[config.mk]
export PLATFORM = asap7
export DESIGN_NAME = sigma_delta_mux_scheduler_flat
export DESIGN_NICKNAME = d
export VERILOG_FILES = /design/src/rtl/sigma_delta_mux_scheduler_pkg.sv /design/src/rtl/sigma_delta_mux_scheduler_if.sv /design/src/rtl/sigma_delta_mux_scheduler_rr_pick.sv /design/src/rtl/sigma_delta_mux_scheduler.sv /design/src/flat_wrapper.sv
export SDC_FILE = /design/constraint.sdc
export NUM_CORES = 1
export LEC_CHECK = 0
export BUFFER_PORTS_ARGS = -buffer_cell BUFx3_ASAP7_75t_R
export CAP_MARGIN = 20
export CORE_MARGIN = 1
export CORE_UTILIZATION = 25
export CORNER = TC
export DETAILED_ROUTE_END_ITERATION = 16
export PLACE_DENSITY = 0.48
export SETUP_SLACK_MARGIN = 20.0
export SYNTH_ARGS = -nofsm -noshare
export SYNTH_HDL_FRONTEND = slang
export SYNTH_SLANG_ARGS = --single-unit
[constraint.sdc]
# times in ps, capacitances in fF
create_clock -name clk -period 680 [get_ports clk]
set_clock_uncertainty 15 [all_clocks]
set_input_delay 102 -clock clk [delete_from_list [all_inputs] [get_ports clk]]
set_output_delay 102 -clock clk [all_outputs]
set_load 1 [all_outputs]
[src/rtl/sigma_delta_mux_scheduler_pkg.sv]
// Shared types and helpers for the sigma-delta mux scheduler.
// The scheduler state encoding and the round-robin index wrap live here.
package sigma_delta_pkg;

  typedef enum logic [1:0] {
    IDLE,
    SELECT,
    SETTLE,
    ACCUM
  } sd_sched_state_t;

  // Wraps ptr+offset back into 0..n-1; offset never exceeds n.
  function automatic int rr_wrap(input int v, input int n);
    return (v >= n) ? v - n : v;
  endfunction

endpackage

[src/rtl/sigma_delta_mux_scheduler_if.sv]
// Control, ADC-side and result-side signals of the mux scheduler.
// The slave modport is the scheduler; master is whoever feeds and drains it.
interface sigma_delta_mux_scheduler_if #(
  parameter int NUM_CH   = 4,
  parameter int ADC_WDTH = 16,
  parameter int CH_WDTH  = $clog2(NUM_CH)
);
  logic                en;
  logic [NUM_CH-1:0]   ch_mask;
  logic [ADC_WDTH-1:0] adc_output;
  logic                adc_valid;
  logic [CH_WDTH-1:0]  mux_sel;
  logic [ADC_WDTH-1:0] out_data;
  logic [CH_WDTH-1:0]  out_ch;
  logic                out_valid;
  logic                out_ready;
  logic                overrun;
  logic                busy;

  modport master (
    output en, ch_mask, adc_output, adc_valid, out_ready,
    input  mux_sel, out_data, out_ch, out_valid, overrun, busy
  );

  modport slave (
    input  en, ch_mask, adc_output, adc_valid, out_ready,
    output mux_sel, out_data, out_ch, out_valid, overrun, busy
  );
endinterface

[src/rtl/sigma_delta_mux_scheduler_rr_pick.sv]
// Combinational round-robin picker: first set mask bit after ptr, wrapping,
// with ptr itself checked last so a lone enabled channel is re-picked.
module sd_rr_pick
  import sigma_delta_pkg::*;
#(
  parameter int NUM_CH  = 4,
  parameter int CH_WDTH = $clog2(NUM_CH)
) (
  input  logic [NUM_CH-1:0]  mask,
  input  logic [CH_WDTH-1:0] ptr,
  output logic [CH_WDTH-1:0] pick,
  output logic               found
);

  logic [CH_WDTH-1:0] cand;

  // Walk from farthest to nearest so the nearest hit is the one that sticks.
  always_comb begin
    pick  = '0;
    found = 1'b0;
    cand  = '0;
    for (int k = NUM_CH; k >= 1; k--) begin
      cand = CH_WDTH'(rr_wrap(int'(ptr) + k, NUM_CH));
      if (mask[cand]) begin
        pick  = cand;
        found = 1'b1;
      end
    end
  end

endmodule

[src/rtl/sigma_delta_mux_scheduler.sv]
// Time-shares one sigma-delta ADC across NUM_CH muxed inputs: round-robin select,
// discard settling samples, average 2**AVG_LOG2 samples, emit channel-tagged result.
module sigma_delta_mux_scheduler
  import sigma_delta_pkg::*;
#(
  parameter int NUM_CH   = 4,
  parameter int ADC_WDTH = 16,
  parameter int SETTLE   = 2,
  parameter int AVG_LOG2 = 2,
  parameter int CH_WDTH  = $clog2(NUM_CH)
) (
  input logic clk,
  input logic rst,
  sigma_delta_mux_scheduler_if.slave bus
);

  localparam int AVG_N  = 1 << AVG_LOG2;
  localparam int ACC_W  = ADC_WDTH + AVG_LOG2;
  localparam int SCNT_W = (SETTLE < 2) ? 1 : $clog2(SETTLE);
  localparam int ACNT_W = AVG_LOG2 + 1;

  sd_sched_state_t     state;
  logic [CH_WDTH-1:0]  ptr;
  logic [CH_WDTH-1:0]  mux_sel_q;
  logic [SCNT_W-1:0]   set_cnt;
  logic [ACNT_W-1:0]   avg_cnt;
  logic [ACC_W-1:0]    acc;
  logic [ACC_W-1:0]    acc_next;
  logic [ADC_WDTH-1:0] result;
  logic [ADC_WDTH-1:0] out_data_q;
  logic [CH_WDTH-1:0]  out_ch_q;
  logic                out_valid_q;
  logic                overrun_q;
  logic [CH_WDTH-1:0]  pick;
  logic                found;
  logic                fire;
  logic                last_settle;

  sd_rr_pick #(
    .NUM_CH  (NUM_CH),
    .CH_WDTH (CH_WDTH)
  ) u_pick (
    .mask  (bus.ch_mask),
    .ptr   (ptr),
    .pick  (pick),
    .found (found)
  );

  // acc is wide enough for 2**AVG_LOG2 full-scale samples, so no wrap.
  always_comb begin
    acc_next    = acc + ACC_W'(bus.adc_output);
    result      = ADC_WDTH'(acc_next >> AVG_LOG2);
    fire        = (state == ACCUM) && bus.en && bus.adc_valid &&
                  (int'(avg_cnt) == AVG_N - 1);
    last_settle = (int'(set_cnt) == SETTLE - 1);
  end

  always_ff @(posedge clk) begin
    if (rst) begin
      state       <= IDLE;
      ptr         <= CH_WDTH'(NUM_CH - 1);
      mux_sel_q   <= '0;
      set_cnt     <= '0;
      avg_cnt     <= '0;
      acc         <= '0;
      out_data_q  <= '0;
      out_ch_q    <= '0;
      out_valid_q <= 1'b0;
      overrun_q   <= 1'b0;
    end else begin
      case (state)
        IDLE: begin
          if (bus.en && |bus.ch_mask) state <= SELECT;
        end
        SELECT: begin
          if (!bus.en || !found) begin
            state <= IDLE;
          end else begin
            mux_sel_q <= pick;
            ptr       <= pick;
            set_cnt   <= '0;
            avg_cnt   <= '0;
            acc       <= '0;
            state     <= (SETTLE == 0) ? ACCUM : sigma_delta_pkg::SETTLE;
          end
        end
        sigma_delta_pkg::SETTLE: begin
          if (!bus.en) begin
            state <= IDLE;
          end else if (bus.adc_valid) begin
            if (last_settle) state <= ACCUM;
            else             set_cnt <= set_cnt + 1'b1;
          end
        end
        ACCUM: begin
          // Abort leaves mux_sel and ptr on the aborted channel; acc is
          // cleared on the next SELECT.
          if (!bus.en) begin
            state <= IDLE;
          end else if (bus.adc_valid) begin
            if (fire) begin
              state <= SELECT;
            end else begin
              acc     <= acc_next;
              avg_cnt <= avg_cnt + 1'b1;
            end
          end
        end
        default: state <= IDLE;
      endcase

      // A result arriving while the held one is not being taken is lost.
      if (fire) begin
        if (!out_valid_q || bus.out_ready) begin
          out_data_q  <= result;
          out_ch_q    <= mux_sel_q;
          out_valid_q <= 1'b1;
        end else begin
          overrun_q <= 1'b1;
        end
      end else if (out_valid_q && bus.out_ready) begin
        out_valid_q <= 1'b0;
      end
    end
  end

  assign bus.mux_sel   = mux_sel_q;
  assign bus.out_data  = out_data_q;
  assign bus.out_ch    = out_ch_q;
  assign bus.out_valid = out_valid_q;
  assign bus.overrun   = overrun_q;
  assign bus.busy      = (state != IDLE);

endmodule

[src/flat_wrapper.sv]
// flat-port wrapper written by rule: the top's interface ports become plain ports
module sigma_delta_mux_scheduler_flat import sigma_delta_pkg::*;
#(
  parameter int NUM_CH   = 4,
  parameter int ADC_WDTH = 16,
  parameter int SETTLE   = 2,
  parameter int AVG_LOG2 = 2,
  parameter int CH_WDTH  = $clog2(NUM_CH)
)
  (clk, rst, bus_en, bus_ch_mask, bus_adc_output, bus_adc_valid, bus_out_ready, bus_mux_sel, bus_out_data, bus_out_ch, bus_out_valid, bus_overrun, bus_busy);
  sigma_delta_mux_scheduler_if #(.NUM_CH(NUM_CH), .ADC_WDTH(ADC_WDTH), .CH_WDTH(CH_WDTH)) bus_i ();
  input logic clk;
  input logic rst;
  input wire logic [$bits(bus_i.en)-1:0] bus_en;
  input wire logic [$bits(bus_i.ch_mask)-1:0] bus_ch_mask;
  input wire logic [$bits(bus_i.adc_output)-1:0] bus_adc_output;
  input wire logic [$bits(bus_i.adc_valid)-1:0] bus_adc_valid;
  input wire logic [$bits(bus_i.out_ready)-1:0] bus_out_ready;
  output wire logic [$bits(bus_i.mux_sel)-1:0] bus_mux_sel;
  output wire logic [$bits(bus_i.out_data)-1:0] bus_out_data;
  output wire logic [$bits(bus_i.out_ch)-1:0] bus_out_ch;
  output wire logic [$bits(bus_i.out_valid)-1:0] bus_out_valid;
  output wire logic [$bits(bus_i.overrun)-1:0] bus_overrun;
  output wire logic [$bits(bus_i.busy)-1:0] bus_busy;
  assign bus_i.en = bus_en;
  assign bus_i.ch_mask = bus_ch_mask;
  assign bus_i.adc_output = bus_adc_output;
  assign bus_i.adc_valid = bus_adc_valid;
  assign bus_i.out_ready = bus_out_ready;
  assign bus_mux_sel = bus_i.mux_sel;
  assign bus_out_data = bus_i.out_data;
  assign bus_out_ch = bus_i.out_ch;
  assign bus_out_valid = bus_i.out_valid;
  assign bus_overrun = bus_i.overrun;
  assign bus_busy = bus_i.busy;
  sigma_delta_mux_scheduler #(.NUM_CH(NUM_CH), .ADC_WDTH(ADC_WDTH), .SETTLE(SETTLE), .AVG_LOG2(AVG_LOG2), .CH_WDTH(CH_WDTH)) u_core (.clk(clk), .rst(rst), .bus(bus_i));
endmodule
==> impl_metrics.ini <==
[run_status]
status = finished, final reports clean

[setup_path]
crit_path_end_kind = flip-flop
r2r_cells = 7
worstSetupPathType = flip-flop to flip-flop
reg2reg_to = u_core.acc[12]
path_max_fanout = 18
arrival_ps = 442
required_ps = 724
reg2reg_slack_ps = 283
r2r_start = u_core.state[0]
start_kind = flip-flop

[logic_synthesis]
syn_area_per_cell_um2 = 0.119
synth_top_area_share = 0.273
syn_inst = 432
ys.warnings.count = 1
yosysMostFrequentCell = INVx1
async_flop_share = 0
synth_cell_type_count = 36
synth_fp_nets = 458
synth_seq_area_share = 0.273
yosys-top-cells-count = INVx1 (63), DFFHQNx1 (48), NAND2x1 (37)
syn_area_um2 = 51.2
yosys-top-cells-area = DFFHQNx1 (27%), XNOR2x2 (8.8%), NAND2x1 (6.3%), OA211x2 (5.7%), INVx1 (5.4%)
yosys.area.top_type = DFFHQNx1
ys_ff_latch = 48
synth-main-ff-cell = DFFHQNx1

[cells_and_area]
antenna-diode-count = 0
areaGrowthSynthToFinish_pct = 14.0
fillCellCount = 984
drive_gt1_frac = 0.381
final_nets = 497

[cts]
numCtsBuffers = 5
clkLatencyLatePin_ps = 61
cts_sinks = 48
postCtsSetupBuffers = 0
clockBufferDepth = 2
htreeDepth = 2
cts_tree = done
holdBufCountCts = 0
cts_resized = 0
ctsRootBufferMaster = BUFx4
clkSlewWorstSetupHoldPaths_ps = 30

[global_route]
grt_max_degree = 26
grt_pass1_vias = 3600
grt.total_usage = 0.0522
overflow = 0
grt_pass1_wl_mm = 1.77

[die]
die_h_um = 16.3
die_w_um = 16.3
fp.dieArea_um2 = 266
num_rows = 52
top_level_ports = 48
start_util = 0.256
core_area_um2 = 200

[power_and_ir_drop]
p_int_mw = 0.129
power_density_nw_per_um2 = 3060
sequentialPowerShare = 0.482
p_comb_frac = 0.171
power_mw = 0.179
leakage_nw = 55.6
swShare = 0.277
clkPwrFrac = 0.347
power_switching_mw = 0.0494
irDropWorstVdd_mv = 1.20

[timing]
finalCritPeriodShare = 0.584
fin_tns_setup_ps = 0
fin_ws_ps = 283
finalSetupViolations = 0
finalHoldViolCount = 0
worstMarginPinSlew_ps = 159
max_freq_ghz = 2.52
fin_crit_ps = 397
maxSlewHeadroom = 0.502
slew_viol_final = 0
rsz0062_at_grt = no

[placement]
gp_congestion = 0.518
dpl_worst_slack_ps = 232
place.port_buffers = 47
dp_hpwl_um = 859

[detailed_routing]
post_drt_via_cell_ratio = 6.55
wl_m4_um = 74
num_vias = 3775
wl_m3_um = 519
drtIter0Drc = 68
first_pass_iters = 4
drc = 0
routed_wl_mm = 1.13
m2_length_um = 489
maxUsedRoutingLayer = M5
final_antenna_net_count = 0
wire_per_inst_um = 1.96

[min_path]
min_from = u_core.bus.overrun
hold_class = flip-flop to flip-flop
whs_endpoint = u_core.bus.overrun
min_path_cells = 1

[flow_run]
cap_violations = 0
## state kept, by name, indices dropped and copies added (netlist names)
register	count
u_core.bus.out_ch	2
u_core.ptr	2
u_core.bus.overrun	1
u_core.bus.out_data	16
u_core.avg_cnt	3
u_core.state	2
u_core.last_settle	1
u_core.acc	18
u_core.bus.mux_sel	2
u_core.bus.out_valid	1
## per-stage QoR
stage,std cells,util,hold slack (ps),area (µm²)
after global placement,568,0.286,39.6,57.2
after floorplan,432,-,37.0,51.2
after CTS,576,0.292,39.1,58.3
final,576,0.292,39.3,58.3
after detailed placement,568,0.286,39.1,57.2
after global routing,576,0.292,40.7,58.3
## worst max-delay path, cell delays in order, from the launching register on
cell	delay [ps]
DFFHQNx1	84
NOR2x1	33
AND3x1	52
AND2x4	45
OR2x2	57
NOR2x1	49
AO21x1	33
OA21x2	23
## worst max-delay path by stage
stage | to | from | depth (start not counted) | slack [ps]
6_report | u_core.acc[12] | u_core.state[0] | 7 | 283
3_3_place_gp | u_core.bus.out_data[8] | bus_adc_output[0] | 12 | 234
3_5_place_dp | u_core.bus.out_data[8] | bus_adc_output[0] | 12 | 232
5_1_grt | u_core.acc[12] | u_core.state[0] | 7 | 266
2_1_floorplan | u_core.acc[10] | bus_adc_output[0] | 11 | 265
4_1_cts | u_core.acc[10] | u_core.state[0] | 7 | 279
## cell families (layout without fill, tap and decap cells)
family,count (synthesis),in the layout,synth area share
xor+xnor,34,34,0.107
flops,48,48,0.273
compound gates,99,99,0.224
fa+ha+maj,10,10,0.0271
buf+inv,79,119,0.0777
simple gates,162,162,0.291
## placed cells by master (no fill, tap or decap), drive strengths merged, types with 12 or more instances in the layout
cell type | Yosys | final
INV | 63 | 65
NOR2 | 20 | 20
DFFHQN | 48 | 48
AND4 | 12 | 12
OA21 | 17 | 17
AND3 | 16 | 16
AO21 | 22 | 22
AND2 | 27 | 27
NAND2 | 37 | 37
BUF | 16 | 54
OR3 | 26 | 26
OA211 | 25 | 25
XNOR2 | 31 | 31
## layer usage
layer / up-vias / track usage
M7: - / 0
M3: 148 / 0.101
M4: 31 / 0.0148
M6: 0 / 0
M5: 0 / 0.0185
M1: 1538 / -
M2: 2058 / 0.120
## layout make-up
cell class / instances / area [µm²] / area share
repair buffers: 48 / 4.20 / 0.0720
well taps: 104 / 3.03 / 0.0520
multi-input cells: 305 / 33.2 / 0.569
clock inverters: 2 / 0.190 / 0.00325
inverters: 63 / 2.76 / 0.0472
clock buffers: 6 / 0.948 / 0.0162
flip-flops and latches: 48 / 14.0 / 0.240
## power groups by stage
stage / Combinational [mW] / Clock (mW) / Sequential, mW
floorplan: 0.0234 / 0 / 0.0893
global placement: 0.0306 / 0 / 0.0898
detailed placement: 0.0307 / 0 / 0.0898
CTS: 0.0308 / 0.0631 / 0.0861
global route: 0.0322 / 0.0657 / 0.0861
finish: 0.0306 / 0.0620 / 0.0860
(Power assumes the default switching activity.)
